`src/rtl/a51_phase_sequencer.sv`:
```
`default_nettype none
// ============================================================================
//  Module      : a51_phase_sequencer
//  Description : Phase sequencer for an A5/1 keystream generator. Steps
//                through key load, frame load, majority mixing and keystream
//                output, and provides a per-phase bit index and one-hot phase
//                flags for the three LFSRs. It can also auto-advance the
//                frame number to run back-to-back bursts.
//  Revision    : 1.0  initial release
// ============================================================================
module a51_phase_sequencer #(
  parameter int KEY_LEN   = 64,
  parameter int FRAME_LEN = 22,
  parameter int MIX_LEN   = 100,
  parameter int OUT_LEN   = 228,
  parameter int CW        = 10,
  parameter int FRAME_W   = 22
) (
  input  logic               C,
  input  logic               CLR,
  input  logic               START,
  input  logic               ABORT,
  input  logic               ENABLE,
  input  logic               AUTO_NEXT,
  input  logic [FRAME_W-1:0] FRAME_IN,
  output logic [CW-1:0]      Q,
  output logic [FRAME_W-1:0] FRAME_OUT,
  output logic               STAGEONE,
  output logic               STAGETWO,
  output logic               STAGETHREE,
  output logic               OUTPUTSTAGE,
  output logic               STAGE_FIRST,
  output logic               FRAME_DONE,
  output logic               DONE,
  output logic               BUSY
);

  // Explicit 3-bit state encoding; codes 6 and 7 are unreachable and recover to IDLE.
  typedef enum logic [2:0] {
    S_IDLE   = 3'd0,
    S_KEY    = 3'd1,
    S_FRAME  = 3'd2,
    S_MIX    = 3'd3,
    S_OUT    = 3'd4,
    S_FINISH = 3'd5
  } state_t;

  // Last index value of each phase.
  localparam logic [CW-1:0] c_KEY_LAST   = CW'(KEY_LEN - 1);
  localparam logic [CW-1:0] c_FRAME_LAST = CW'(FRAME_LEN - 1);
  localparam logic [CW-1:0] c_MIX_LAST   = CW'(MIX_LEN - 1);
  localparam logic [CW-1:0] c_OUT_LAST   = CW'(OUT_LEN - 1);

  // Registered state and outputs.
  state_t               r_state;
  logic [CW-1:0]        r_q;
  logic [FRAME_W-1:0]   r_frame;
  logic                 r_stage1;
  logic                 r_stage2;
  logic                 r_stage3;
  logic                 r_stage4;
  logic                 r_first;
  logic                 r_frame_done;
  logic                 r_done;
  logic                 r_busy;

  // Next-state values.
  state_t               w_state_nxt;
  logic [CW-1:0]        w_q_nxt;
  logic [FRAME_W-1:0]   w_frame_nxt;
  logic                 w_frame_done_nxt;
  logic                 w_done_nxt;
  logic                 w_active_nxt;

  // Helpers for the current phase.
  logic [CW-1:0]        w_last;
  logic                 w_phase_end;

  // Select the terminal index of whichever phase is currently running.
  always_comb begin
    w_last = '0;
    case (r_state)
      S_KEY:   w_last = c_KEY_LAST;
      S_FRAME: w_last = c_FRAME_LAST;
      S_MIX:   w_last = c_MIX_LAST;
      S_OUT:   w_last = c_OUT_LAST;
      default: w_last = '0;
    endcase
  end

  assign w_phase_end = (r_q == w_last);

  // Next-state logic: abort beats start/enable; idle/finish wait for start,
  // active phases advance only on enabled cycles.
  always_comb begin
    w_state_nxt      = r_state;
    w_q_nxt          = r_q;
    w_frame_nxt      = r_frame;
    w_done_nxt       = r_done;
    w_frame_done_nxt = 1'b0;

    if (ABORT) begin
      // Frame number survives an abort so software can inspect it.
      w_state_nxt = S_IDLE;
      w_q_nxt     = '0;
      w_done_nxt  = 1'b0;
    end else begin
      case (r_state)
        S_IDLE, S_FINISH: begin
          // Start is accepted regardless of ENABLE.
          if (START) begin
            w_state_nxt = S_KEY;
            w_q_nxt     = '0;
            w_frame_nxt = FRAME_IN;
            w_done_nxt  = 1'b0;
          end
        end

        S_KEY, S_FRAME, S_MIX, S_OUT: begin
          if (ENABLE) begin
            if (!w_phase_end) begin
              w_q_nxt = r_q + 1'b1;
            end else begin
              w_q_nxt = '0;
              case (r_state)
                S_KEY:   w_state_nxt = S_FRAME;
                S_FRAME: w_state_nxt = S_MIX;
                S_MIX:   w_state_nxt = S_OUT;
                default: begin
                  // End of keystream burst: either chain the next frame or stop.
                  w_frame_done_nxt = 1'b1;
                  if (AUTO_NEXT) begin
                    w_frame_nxt = r_frame + 1'b1;
                    w_state_nxt = S_KEY;
                  end else begin
                    w_state_nxt = S_FINISH;
                    w_done_nxt  = 1'b1;
                  end
                end
              endcase
            end
          end
        end

        default: begin
          w_state_nxt = S_IDLE;
          w_q_nxt     = '0;
          w_done_nxt  = 1'b0;
        end
      endcase
    end
  end

  assign w_active_nxt = (w_state_nxt == S_KEY)   || (w_state_nxt == S_FRAME) ||
                        (w_state_nxt == S_MIX)   || (w_state_nxt == S_OUT);

  // State, index, frame and decoded flags all register together so every output is glitch-free.
  always_ff @(posedge C) begin
    if (CLR) begin
      r_state      <= S_IDLE;
      r_q          <= '0;
      r_frame      <= '0;
      r_stage1     <= 1'b0;
      r_stage2     <= 1'b0;
      r_stage3     <= 1'b0;
      r_stage4     <= 1'b0;
      r_first      <= 1'b0;
      r_frame_done <= 1'b0;
      r_done       <= 1'b0;
      r_busy       <= 1'b0;
    end else begin
      r_state      <= w_state_nxt;
      r_q          <= w_q_nxt;
      r_frame      <= w_frame_nxt;
      r_stage1     <= (w_state_nxt == S_KEY);
      r_stage2     <= (w_state_nxt == S_FRAME);
      r_stage3     <= (w_state_nxt == S_MIX);
      r_stage4     <= (w_state_nxt == S_OUT);
      r_first      <= w_active_nxt && (w_q_nxt == '0);
      r_frame_done <= w_frame_done_nxt;
      r_done       <= w_done_nxt;
      r_busy       <= w_active_nxt;
    end
  end

  assign Q           = r_q;
  assign FRAME_OUT   = r_frame;
  assign STAGEONE    = r_stage1;
  assign STAGETWO    = r_stage2;
  assign STAGETHREE  = r_stage3;
  assign OUTPUTSTAGE = r_stage4;
  assign STAGE_FIRST = r_first;
  assign FRAME_DONE  = r_frame_done;
  assign DONE        = r_done;
  assign BUSY        = r_busy;

endmodule
`default_nettype wire
```
`config.mk`:
```
export PLATFORM = ihp-sg13g2
export DESIGN_NAME = a51_phase_sequencer
export DESIGN_NICKNAME = d
export VERILOG_FILES = /design/src/rtl/a51_phase_sequencer.sv
export SDC_FILE = /design/constraint.sdc
export NUM_CORES = 1
export LEC_CHECK = 0
export BUFFER_PORTS_ARGS = -buffer_cell sg13g2_buf_2
export CORE_MARGIN = 30
export CORE_UTILIZATION = 35
export DETAILED_ROUTE_END_ITERATION = 10
export PLACE_DENSITY_LB_ADDON = 0.25
export SYNTH_ARGS = -nofsm -noshare
export SYNTH_HDL_FRONTEND = slang
export SYNTH_SLANG_ARGS = --single-unit
```
`constraint.sdc`:
```
create_clock -name C -period 4 [get_ports C]
set_clock_uncertainty 0.05 [all_clocks]
set_input_delay 0.4 -clock C [delete_from_list [all_inputs] [get_ports C]]
set_output_delay 0.4 -clock C [all_outputs]
set_load 0.02 [all_outputs]
```
# After elaboration in Yosys (flattened, before gate mapping)
# Index checks and enable logic that the tools add are counted.
# totals
ff_bits,43
latchBits,0
ramBits,0
mem_bits_ro,0
in_bits,28
out_inout_bits,40
wordCells,73
mem_count,0
# op_classes
add_sub_neg,2
n_mul,0
n_div,0
order_cmp,0
n_eq_ne,16
shift,0
n_mux,26
bitwise_logic,4
reduce_logical,14
# op_table
operator,n
2-to-1 mux 22 bit,5
one-hot mux 22 bit (2 select lines),1
2-to-1 mux 10 bit,4
one-hot mux 8 bit (4 select lines),1
adder 22 x 1 -> 22 bit (second input constant),1
one-hot mux 10 bit (2 select lines),1
2-to-1 mux 3 bit,5
equality test 3 x 2 -> 1 bit (second input constant),4
!= test 2 bit (second input constant),6
adder 10 x 1 -> 10 bit (second input constant),1
equality test 10 bit,1
zero test 10 bit,1
equality test 3 bit (second input constant),3
one-hot mux 3 bit (3 select lines),1
AND reduction 7 bit,1
equality test 3 x 1 -> 1 bit (second input constant),2
2-to-1 mux 1 bit,6
one-hot mux 3 bit (2 select lines),1
AND reduction 5 bit,1
OR reduction 5 bit,1
NOT 1 bit,4
OR reduction 2 bit,2
OR reduction 4 bit,1
zero test 3 bit,1
5 further kinds,7

# Depth between registers and ports, before layout
# Gate-level depths: netlist of the first run.
# logic_depth
ltp_word,12
depth_mapped,11
ltp_nobuf,8

# Least setup slack after synthesis of the first run
# Ideal clock, no wire load.
# synth_timing
path_kind,reg-to-reg
start,"register r_q[6], in the netlist Q[6]"
end,"register r_busy, in the netlist BUSY"
setup_time_ns,0.126
t_arrival_ns,1.407
required_ns,3.824
setup_slack_ns,2.417
stages_incl_launch_ff,11
path_buffers,2
synth_period_minus_slack_ns,1.583
path_cell_list,dfrbpq_1 > buf_1 > nand3b_1 > o21ai_1 > a221oi_1 > nor4_2 > buf_8 > nor3_1 > or4_1 > xnor2_1 > a21oi_1
# synth_via
elab_chain_cells,9
word_cells_on_any_way,12
classes_between,eq/ne (5); mux (4); reduce/logical (3)
# synth_rtl
item,line_no,rtl
from (decl),56,logic [CW-1:0] r_q;
from (signal assigned),173,r_q <= w_q_nxt;
equality test 10 bit (*),91,assign w_phase_end = (r_q == w_last);
2-to-1 mux 3 bit (*),121,if (!w_phase_end) begin
2-to-1 mux 3 bit (*),120,if (ENABLE) begin
one-hot mux 3 bit (2 select lines) (*),108,case (r_state)
2-to-1 mux 3 bit (*),102,if (ABORT) begin
equality test 3 x 1 -> 1 bit or equality test 3 x 2 -> 1 bit (tied branches),154,assign w_active_nxt = (w_state_nxt == S_KEY) || (w_state_nxt == S_FRAME) ||
logical OR 1 bit (2 in series),154,
logical OR 1 bit (*),155,(w_state_nxt == S_MIX) || (w_state_nxt == S_OUT);
to (signal assigned),182,r_busy <= w_active_nxt;
to (decl),65,logic r_busy;
# Every way passes the cells marked *; elsewhere a longest branch is shown, timed or not.
# A chain may end at the register's enable or synchronous reset.

# Final worst setup path of the first run
# layout_timing
start,register r_state[1]
end,"register r_frame[7], in the netlist FRAME_OUT[7]"
# layout_via
elab_chain_cells,5
word_cells_on_any_way,19
classes_between,eq/ne (11); mux (2); reduce/logical (6)
# layout_rtl
item,line_no,rtl
from (decl),55,state_t r_state;
from (signal assigned),172,r_state <= w_state_nxt;
equality test 3 bit (tied with other cells),"82, 108",
one-hot mux 8 bit (4 select lines),82,case (r_state)
equality test 10 bit,91,
!= test 2 bit (no line),n/a,
AND reduction 7 bit (no line),n/a,
to (signal assigned),174,r_frame <= w_frame_nxt;
to (decl),57,logic [FRAME_W-1:0] r_frame;
# Several ways; a longest one is shown, not always the timed one.

==> flow_metrics.tcl, run 1 <==
set metrics [dict create \
    power.density_nw_per_um2 143 \
    dr.pass1.iters 4 \
    clk_latency_ns 0.23 \
    vias_per_cell 5.70 \
    avgSynthCellArea_sq_um 13.9 \
    yosys.area.top_type "dfrbpq_1" \
    top_level_ports 68 \
    cpMaxStageDelayCell "nor4_2" \
    p_sw_mw 0.185 \
    finalSetupViolations 0 \
    synthTopCellsByArea "dfrbpq_1, o21ai_1, a21oi_1" \
    antenna_found_initial 0 \
    start_util 0.360 \
    io_buffers 67 \
    crit_chain "buf_1, xnor2_1, or3_1, nand4_1, nor4_2, nand2b_1, nor2b_1, buf_1, buf_1, buf_1, buf_1, nand2b_1, a21oi_1" \
    hp-class "flop to flop" \
    nFillCells 979 \
    p_int_mw 0.734 \
    postCtsSetupBuffers 0 \
    drtAntennaViolNets 0 \
    grt-ovfl-total 0 \
    grt_pass1_wl_microns 19700 \
    gp_congestion 0.525 \
    fin_tns_setup_ns 0 \
    die_y_microns 184 \
    fin_crit_ns 2.49 \
    drv_cap 0 \
    criticalPathCategory "flop to flop" \
    htreeDepth 3 \
    tap_cells 0 \
    dp_cells 505 \
    drcViolationCount 0 \
    core_area_sq_um 15000 \
    hpwl_microns 10100 \
    crit_required_ns 4.05 \
    slew_headroom 0.781 \
    synth_ff_type "dfrbpq_1" \
    ctsHoldBuffers 0 \
    drv_fanout 0 \
    yosysUniqueCellTypes 33 \
    synth.most_common_cell "o21ai_1" \
    cts_tree "built" \
    pwr-share-seq 0.660 \
    std_cell_rows 32 \
    netlist_area_sq_um 5400 \
    numCtsBuffers 9 \
    fmax_mhz 402 \
    synth_top_area_frac 0.390 \
    synth-seq-cells 43 \
    clock-sinks 43 \
    root_buffer "buf_4" \
    fin_nets 544 \
    yosysWarnings 1 \
    vias 2959 \
    clkPwrFrac 0.209 \
    leakage_nw 550 \
    run_status "complete, no violations" \
    tightest_slew_ns 0.548 \
    totalWireLength_microns 12600 \
    rr_startpoint "r_state[1]" \
    worstSetupEndpointType "flop" \
    combPwrFrac 0.131 \
    rsz0062_at_grt "false" \
    grt_max_degree 9 \
    crit_path_start "r_state[1]" \
    cts_resized 0 \
    slowest_delay_ns 0.27 \
    post-route-period-util 0.622 \
    min_from "DONE" \
    synth_cells 388 \
    ir_worst_vdd_v 0.00241 \
    yosys-top-cells-count "o21ai_1, dfrbpq_1, nor2_1, a21oi_1, nand2_1" \
    diodes 0 \
    clk_pin_slew_ns 0.05 \
    cp.arrival_ns 2.54 \
    grt.total_usage 0.0503 \
    cp_common_cell "buf_1" \
    drive_gt1_frac 0.156 \
    clk_path_buf_depth 2 \
    drtIter0Drc 118 \
    seq_area_frac_synth 0.390 \
    timing.final.hold_violations 0 \
    cp-start-kind "flop" \
    switching_share 0.202 \
    maxSlewViolCount 0 \
    fp.dieW_microns 184 \
    fin_cells 519 \
    first_global_vias 3030 \
    cp_max_fo 8 \
    dieArea_sq_um 33900 \
    routedWlPerCell_microns 24.3 \
    area_growth_pct 19.2 \
    largest_register_ffs 22 \
]
==> power groups by stage <==
stage	clock [mW]	combinational, mW	sequential, mW
detailed placement	0	0.120	0.615
finish	0.192	0.120	0.607
floorplan	0	0.0789	0.621
global placement	0	0.119	0.615
global route	0.219	0.134	0.608
CTS	0.202	0.121	0.607
==> final cells by class <==
type                    instances  area, sq um  share of cell area
clock buffers                   9          131              0.0203
inverters                      17         92.5              0.0144
multi-input cells             300         2900               0.451
clock inverters                 5         27.2             0.00423
tie cells                      43          312              0.0485
repair buffers                102          862               0.134
flip-flops and latches         43         2110               0.327
==> metrics by stage <==
| stage | setup slack (ns) | cell area [sq um] | total power [mW] | util | hold WS (ns) |
|---|---|---|---|---|---|
| floorplan | 2.42 | 5700 | 0.700 | - | 0.286 |
| global placement | 1.67 | 6280 | 0.734 | 0.419 | 0.250 |
| detailed placement | 1.55 | 6280 | 0.735 | 0.419 | 0.245 |
| CTS | 1.52 | 6430 | 0.929 | 0.430 | 0.260 |
| global route | 1.26 | 6430 | 0.961 | 0.430 | 0.277 |
| finish | 1.51 | 6430 | 0.920 | 0.430 | 0.260 |
==> worst paths after layout <==
| path | slack, ns | endpoint | depth (start not counted) |
|---|---|---|---|
| hold reg to reg | 0.26 | DONE | 2 |
| setup / recovery | 1.51 | FRAME_OUT[7] | 13 |
| hold / removal | 0.26 | DONE | 2 |
| setup reg to reg | 1.51 | FRAME_OUT[7] | 13 |
==> worst max-delay path: cells and delay by family, from the launching register on <==
kind,cells,cell delay [ns]
AOI/OAI and AO/OA,1,0.07
xor gates and xnor gates,1,0.15
buffers and inverters,5,0.96
DFF,1,0.23
and+or+nand+nor,6,0.90
==> logic make-up after synthesis <==
group / after synthesis / share of synthesized area
AND/OR/NAND/NOR: 173 / 0.295
AO/OA/AOI/OAI: 118 / 0.216
buffers and inverters: 44 / 0.0709
flip-flops: 43 / 0.390
XOR/XNOR: 5 / 0.0134
multiplexers: 4 / 0.0134
other: 1 / 0.00134
==> metal layers <==
| metal | track usage | routed length (microns) | vias up |
|---|---|---|---|
| Metal4 | 0 | 122 | 2 |
| Metal3 | 0.0807 | 5660 | 39 |
| Metal5 | 0 | 3 | - |
| Metal2 | 0.125 | 6820 | 1298 |
| Metal1 | - | - | 1620 |
==> layout by cell type (no fill, tap or decap), types with 4 or more instances in the layout <==
| cell type | n |
|---|---|
| a21o_1 | 5 |
| nor2_1 | 42 |
| buf_1 | 35 |
| a22oi_1 | 18 |
| and3_1 | 9 |
| buf_2 | 67 |
| dfrbpq_1 | 43 |
| and2_1 | 8 |
| tiehi | 43 |
| or3_1 | 5 |
| or2_1 | 8 |
| a221oi_1 | 8 |
| nand3b_1 | 5 |
| inv_1 | 22 |
| mux2_1 | 4 |
| nand2b_1 | 21 |
| nand3_1 | 8 |
| nand2_1 | 30 |
| buf_4 | 9 |
| a21oi_1 | 41 |
| o21ai_1 | 46 |
| nor2b_1 | 7 |
| nor3_1 | 7 |
| nand4_1 | 10 |
Power figures use the tool's default switching activity.
==> run 2, diff against run 1 <==
--- a/config.mk
+++ b/config.mk
@@ -5,6 +5,7 @@
 export SDC_FILE = /design/constraint.sdc
 export NUM_CORES = 1
 export LEC_CHECK = 0
+export ABC_AREA = 1
 export BUFFER_PORTS_ARGS = -buffer_cell sg13g2_buf_2
 export CORE_MARGIN = 30
 export CORE_UTILIZATION = 35
==> constraint.sdc (replaced) <==
create_clock -name C -period 2.6 [get_ports C]
set_clock_uncertainty 0.05 [all_clocks]
set_input_delay 0.26 -clock C [delete_from_list [all_inputs] [get_ports C]]
set_output_delay 0.26 -clock C [all_outputs]
set_load 0.02 [all_outputs]
==> run 2 against run 1 <==
Compared with the run above: fmax is 15% higher; setup slack worse by 1.1 ns; largest cell class unchanged; synthesized cell count is 13% lower; design area is 11% lower; non-clock buffer count is 18 lower; sequential power is 58% higher; first-iteration DRC count is 5.9% higher; sequential share of layout area is 4.1 points higher; final cell count is 9.8% lower; critical path depth is 1 higher; count of clock-buffer cells in the layout stayed put; register-to-register slack worse by 1.1 ns.
==> flow_metrics.tcl, run 2 <==
set metrics [dict create \
    vias_per_cell 5.37 \
    synth_ff_type "dfrbpq_1" \
    synth_cells 339 \
    numCtsBuffers 9 \
    run_status "complete, no violations" \
    std_cell_rows 30 \
    fin_tns_setup_ns 0 \
    crit_chain "inv_1, nand3_1, nand2_1, nand3_1, o21ai_1, nand3_1, nor4_2, nand2b_1, nand2_1, inv_1, buf_1, buf_1, o21ai_1, a21oi_1" \
    placed_area_sq_um 5560 \
    drtAntennaViolNets 0 \
    yosys.area.top_type "dfrbpq_1" \
    slew_headroom 0.872 \
    synth_top_area_frac 0.455 \
    maxSlewViolCount 0 \
    antenna_found_initial 0 \
    leakage_nw 461 \
    power.total_mw 1.44 \
    slowest_delay_ns 0.23 \
    fin_util 0.442 \
    fin_nets 493 \
    worstSetupEndpointType "flop" \
    ctsHoldBuffers 0 \
    yosysUniqueCellTypes 27 \
    gp_congestion 0.519 \
    clk_pin_slew_ns 0.05 \
    routedWlPerCell_microns 23.3 \
    fp.dieW_microns 175 \
    grt_pass1_wl_microns 16600 \
    grt.total_usage 0.0483 \
    power.density_nw_per_um2 252 \
    dieArea_sq_um 30600 \
    clk_path_buf_depth 2 \
    core_area_sq_um 13000 \
    cpMaxStageDelayCell "nand3_1" \
    cts_tree "built" \
    drcViolationCount 0 \
    fmax_mhz 461 \
    nFillCells 870 \
    register_area_sq_um 2110 \
    yosys-top-cells-count "inv_1, o21ai_1, dfrbpq_1, nand2_1, nor2_1" \
    drtIter0Drc 125 \
    vias 2512 \
    clk_latency_ns 0.23 \
    final_common_cell "buf_2" \
    totalWireLength_microns 10900 \
    diodes 0 \
    seq_area_frac_synth 0.455 \
    synth-seq-cells 43 \
    avgSynthCellArea_sq_um 13.6 \
    area_growth_pct 23.7 \
    first_global_vias 2554 \
    post-route-period-util 0.834 \
    metal4WireLength_microns 371 \
    tap_cells 0 \
    drv_cap 0 \
    final_cell_area_sq_um 5720 \
    root_buffer "buf_4" \
    multi_input_area_sq_um 2140 \
    criticalPathCategory "flop to flop" \
    dr.pass1.iters 4 \
    tightest_slew_ns 0.322 \
    cp.arrival_ns 2.22 \
    top_level_ports 68 \
    largest_register_ffs 22 \
    die_y_microns 175 \
    wl_metal2_microns 5560 \
    cp-start-kind "flop" \
    synthTopCellsByArea "dfrbpq_1, o21ai_1, nand2_1" \
    yosysWarnings 1 \
    netlist_area_sq_um 4620 \
    timing.final.hold_violations 0 \
    hp-class "input pin to flop" \
    clock-sinks 43 \
    drv_fanout 0 \
    final_cell_mix "buf_2, inv_1, o21ai_1" \
    ir_worst_vdd_v 0.00253 \
    crit_required_ns 2.66 \
    grt-ovfl-total 0 \
    cp_common_cell "nand3_1" \
    grt_max_degree 9 \
    io_buffers 67 \
    synth.most_common_cell "inv_1" \
    drive_gt1_frac 0.190 \
    cp_max_fo 8 \
    htreeDepth 3 \
    fin_crit_ns 2.17 \
    top_layer "Metal4" \
    start_util 0.357 \
    postCtsSetupBuffers 0 \
    wl_metal3_microns 4950 \
    cts_resized 0 \
    finalSetupViolations 0 \
    rsz0062_at_grt "false" \
    hpwl_microns 8950 \
]
==> run 2: cell count changes after synthesis, sizes merged, moves of 9 or more <==
cell,previous run,this run
inv,17,49
buf,27,11
nand2b,22,7
nand2,30,44
a22oi,18,6
and3,9,0
==> run 2: area by class of cell <==
type | count | area share
multi-input combinational | 235 | 0.375
sequential | 43 | 0.368
timing repair buffer | 84 | 0.128
tie | 43 | 0.0546
inverter | 49 | 0.0473
clock buffer | 9 | 0.0228
clock inverter | 5 | 0.00476
==> run 2: through the flow <==
step           hold WS, ns  worst slack [ns]  instances
2_1_floorplan        0.271             0.807        381
3_3_place_gp         0.274             0.422        454
3_5_place_dp         0.266             0.423        454
4_1_cts              0.113             0.410        468
5_1_grt              0.102             0.188        468
6_report             0.127             0.431        468
==> run 2: kinds of logic after synthesis <==
kind of cell	after synthesis	synth area share
AOI/OAI and AO/OA	90	0.187
xor gates and xnor gates	8	0.0251
buffers and inverters	60	0.0796
DFF	43	0.455
other	1	0.00157
and+or+nand+nor	137	0.251
==> run 2: report_power, final <==
| part | internal (mW) | switching [mW] |
|---|---|---|
| logic | 0.0684 | 0.120 |
| clock network | 0.133 | 0.160 |
| registers | 0.938 | 0.0213 |
| total | 1.14 | 0.302 |
==> run 2: final timing paths <==
kind              startpoint            to  slack [ns]  cells after the start
setup / recovery  r_state[1]  FRAME_OUT[5]        0.43                     14
hold / removal           CLR    r_state[2]        0.13                      2
setup reg to reg  r_state[1]  FRAME_OUT[5]        0.43                     14
hold reg to reg         DONE          DONE        0.27                      2
==> run 2: layer usage <==
layer	vias to the layer above	global-route usage
Metal4	0	0
Metal1	1374	-
Metal3	61	0.0799
Metal5	-	0
Metal2	1077	0.117
==> run 2: worst max-delay path, delay by kind of cell, from the launching register on <==
family | cells | cell delay (ns)
flops | 1 | 0.22
buf+inv | 4 | 0.56
simple gates | 7 | 1.00
compound gates | 3 | 0.22
==> run 3, diff against run 2 <==
==> constraint.sdc (replaced) <==
create_clock -name C -period 1.95 [get_ports C]
set_clock_uncertainty 0.05 [all_clocks]
set_input_delay 0.195 -clock C [delete_from_list [all_inputs] [get_ports C]]
set_output_delay 0.195 -clock C [all_outputs]
set_load 0.02 [all_outputs]
==> run 3 against run 2 <==
Compared with the run above: count of clock-buffer cells in the layout stayed put; register-to-register slack worse by 0.38 ns; routed wire length rose by 9.2%; global-route usage grew 0.29 points; setup slack worse by 0.38 ns; core utilization grew 4.2 points; via count is 9.9% higher; largest cell class unchanged.
==> flow_metrics.tcl, run 3 (synthesized netlist as in run 2, its figures left out) <==
set metrics [dict create \
    run_status "complete, no violations" \
    tap_cells 0 \
    hp-class "input pin to flop" \
    p_int_mw 1.56 \
    drtIter0Drc 148 \
    maxSlewViolCount 0 \
    register_area_sq_um 2120 \
    min_from "CLR" \
    hpwl_microns 9470 \
    area_growth_pct 35.5 \
    nFillCells 822 \
    grt_max_degree 9 \
    fin_nets 541 \
    clkPwrFrac 0.199 \
    totalWireLength_microns 11900 \
    clk_path_buf_depth 2 \
    dr.pass1.iters 4 \
    worstSetupEndpointType "flop" \
    power.total_mw 1.98 \
    switching_share 0.214 \
    criticalPathCategory "flop to flop" \
    cts_tree "built" \
    tightest_slew_ns 0.216 \
    drv_cap 0 \
    finalSetupViolations 0 \
    combPwrFrac 0.156 \
    ctsHoldBuffers 0 \
    core_area_sq_um 13000 \
    htreeDepth 3 \
    largest_register_ffs 22 \
    std_cell_rows 30 \
    final_cell_mix "buf_2, buf_1, inv_1" \
    power.density_nw_per_um2 317 \
    drcViolationCount 0 \
    slew_headroom 0.914 \
    clk_pin_slew_ns 0.04 \
    leakage_nw 439 \
    grt_pass1_wl_microns 17700 \
    dieArea_sq_um 30600 \
    clock-sinks 43 \
    pwr-share-seq 0.644 \
    timing.final.hold_violations 0 \
    cp_max_fo 4 \
    io_buffers 67 \
    multi_input_area_sq_um 2200 \
    start_util 0.357 \
    final_common_cell "buf_2" \
    fin_tns_setup_ns 0 \
    post-route-period-util 0.976 \
    crit_required_ns 2.01 \
    diodes 0 \
    top_level_ports 68 \
    drtAntennaViolNets 0 \
    vias_per_cell 5.35 \
    ir_worst_vdd_v 0.00406 \
    antenna_found_initial 0 \
    ff2ff_setup_slack_ns 0.05 \
    drv_fanout 0 \
    routedWlPerCell_microns 23.0 \
    crit_path_start "r_state[0]" \
    p_sw_mw 0.426 \
    gp_congestion 0.517 \
    clk_latency_ns 0.24 \
    grt-ovfl-total 0 \
    die_y_microns 175 \
    root_buffer "buf_4" \
    fmax_mhz 526 \
    grt.total_usage 0.0513 \
    cp.arrival_ns 1.97 \
    rr_startpoint "r_state[0]" \
    numCtsBuffers 9 \
    vias 2760 \
    cp-start-kind "flop" \
    first_global_vias 2729 \
    fin_crit_ns 1.90 \
    rsz0062_at_grt "true" \
    drive_gt1_frac 0.236 \
    fp.dieW_microns 175 \
]
-- run 3: changes by cell type in the layout (fill, tap and decap cells not counted), moves of 5 or more --
cell | previous run | this run
buf_1 | 17 | 56
buf_8 | 0 | 6
dfrbpq_1 | 43 | 36
inv_1 | 52 | 47
dfrbpq_2 | 0 | 7
nand2_1 | 42 | 36
nand2_2 | 2 | 8
-- run 3: layout make-up --
type | instances | share of cell area
multi-input combinational | 235 | 0.351
sequential | 43 | 0.338
timing repair buffer | 132 | 0.190
tie | 43 | 0.0498
inverter | 49 | 0.0457
clock buffer | 9 | 0.0208
clock inverter | 5 | 0.00434
-- run 3: final timing paths --
kind | to | cells past startpoint
worst max-delay path | STAGE_FIRST | 15
worst min register to register | DONE | 2
worst min-delay path | r_state[1] | 2
worst max register to register | STAGE_FIRST | 15
-- run 3: through the flow --
step           setup WS, ns   util  hold WS [ns]  instance area, sq um  std cells
2_1_floorplan         0.157      -         0.206                  4930        381
3_3_place_gp         0.0314  0.451         0.236                  5840        488
3_5_place_dp        -0.0455  0.451         0.237                  5840        488
4_1_cts              0.0163  0.464        0.0642                  6010        503
5_1_grt              -0.122  0.484        0.0642                  6270        516
6_report             0.0477  0.484        0.0742                  6270        516
-- run 3: routing by layer --
metal | track usage | part of all wire | up-vias | wire (microns)
Metal2 | 0.127 | 0.54 | 1233 | 6390
Metal1 | - | - | 1467 | -
Metal4 | 0 | 0.024 | 0 | 283
Metal5 | 0 | 0 | - | 0
Metal3 | 0.0831 | 0.44 | 60 | 5220
-- run 3: critical path, cell delays in order, from the launching register on --
cell	delay, ns
dfrbpq_2	0.22
inv_4	0.03
buf_2	0.07
o21ai_1	0.13
inv_1	0.08
o21ai_1	0.06
nand3_1	0.13
nor4_2	0.20
nand2_2	0.15
buf_8	0.11
nand4_1	0.04
o21ai_1	0.08
nor2_1	0.08
nand3_1	0.13
nor3_2	0.12
nor2b_1	0.11
-- run 3: timing repair --
action,CTS,global route
endpoints found under the setup margin,1,16
setup buffers,1,14
gates resized for setup,0,37
pin swaps,1,19
-- run 3: power by group through the flow --
stage                     sequential [mW]  clock, mW  combinational, mW
after floorplan                      1.31          0              0.134
after global placement               1.29          0              0.281
after detailed placement             1.29          0              0.283
after CTS                            1.28      0.410              0.285
after global routing                 1.28      0.443              0.344
final                                1.28      0.396              0.310
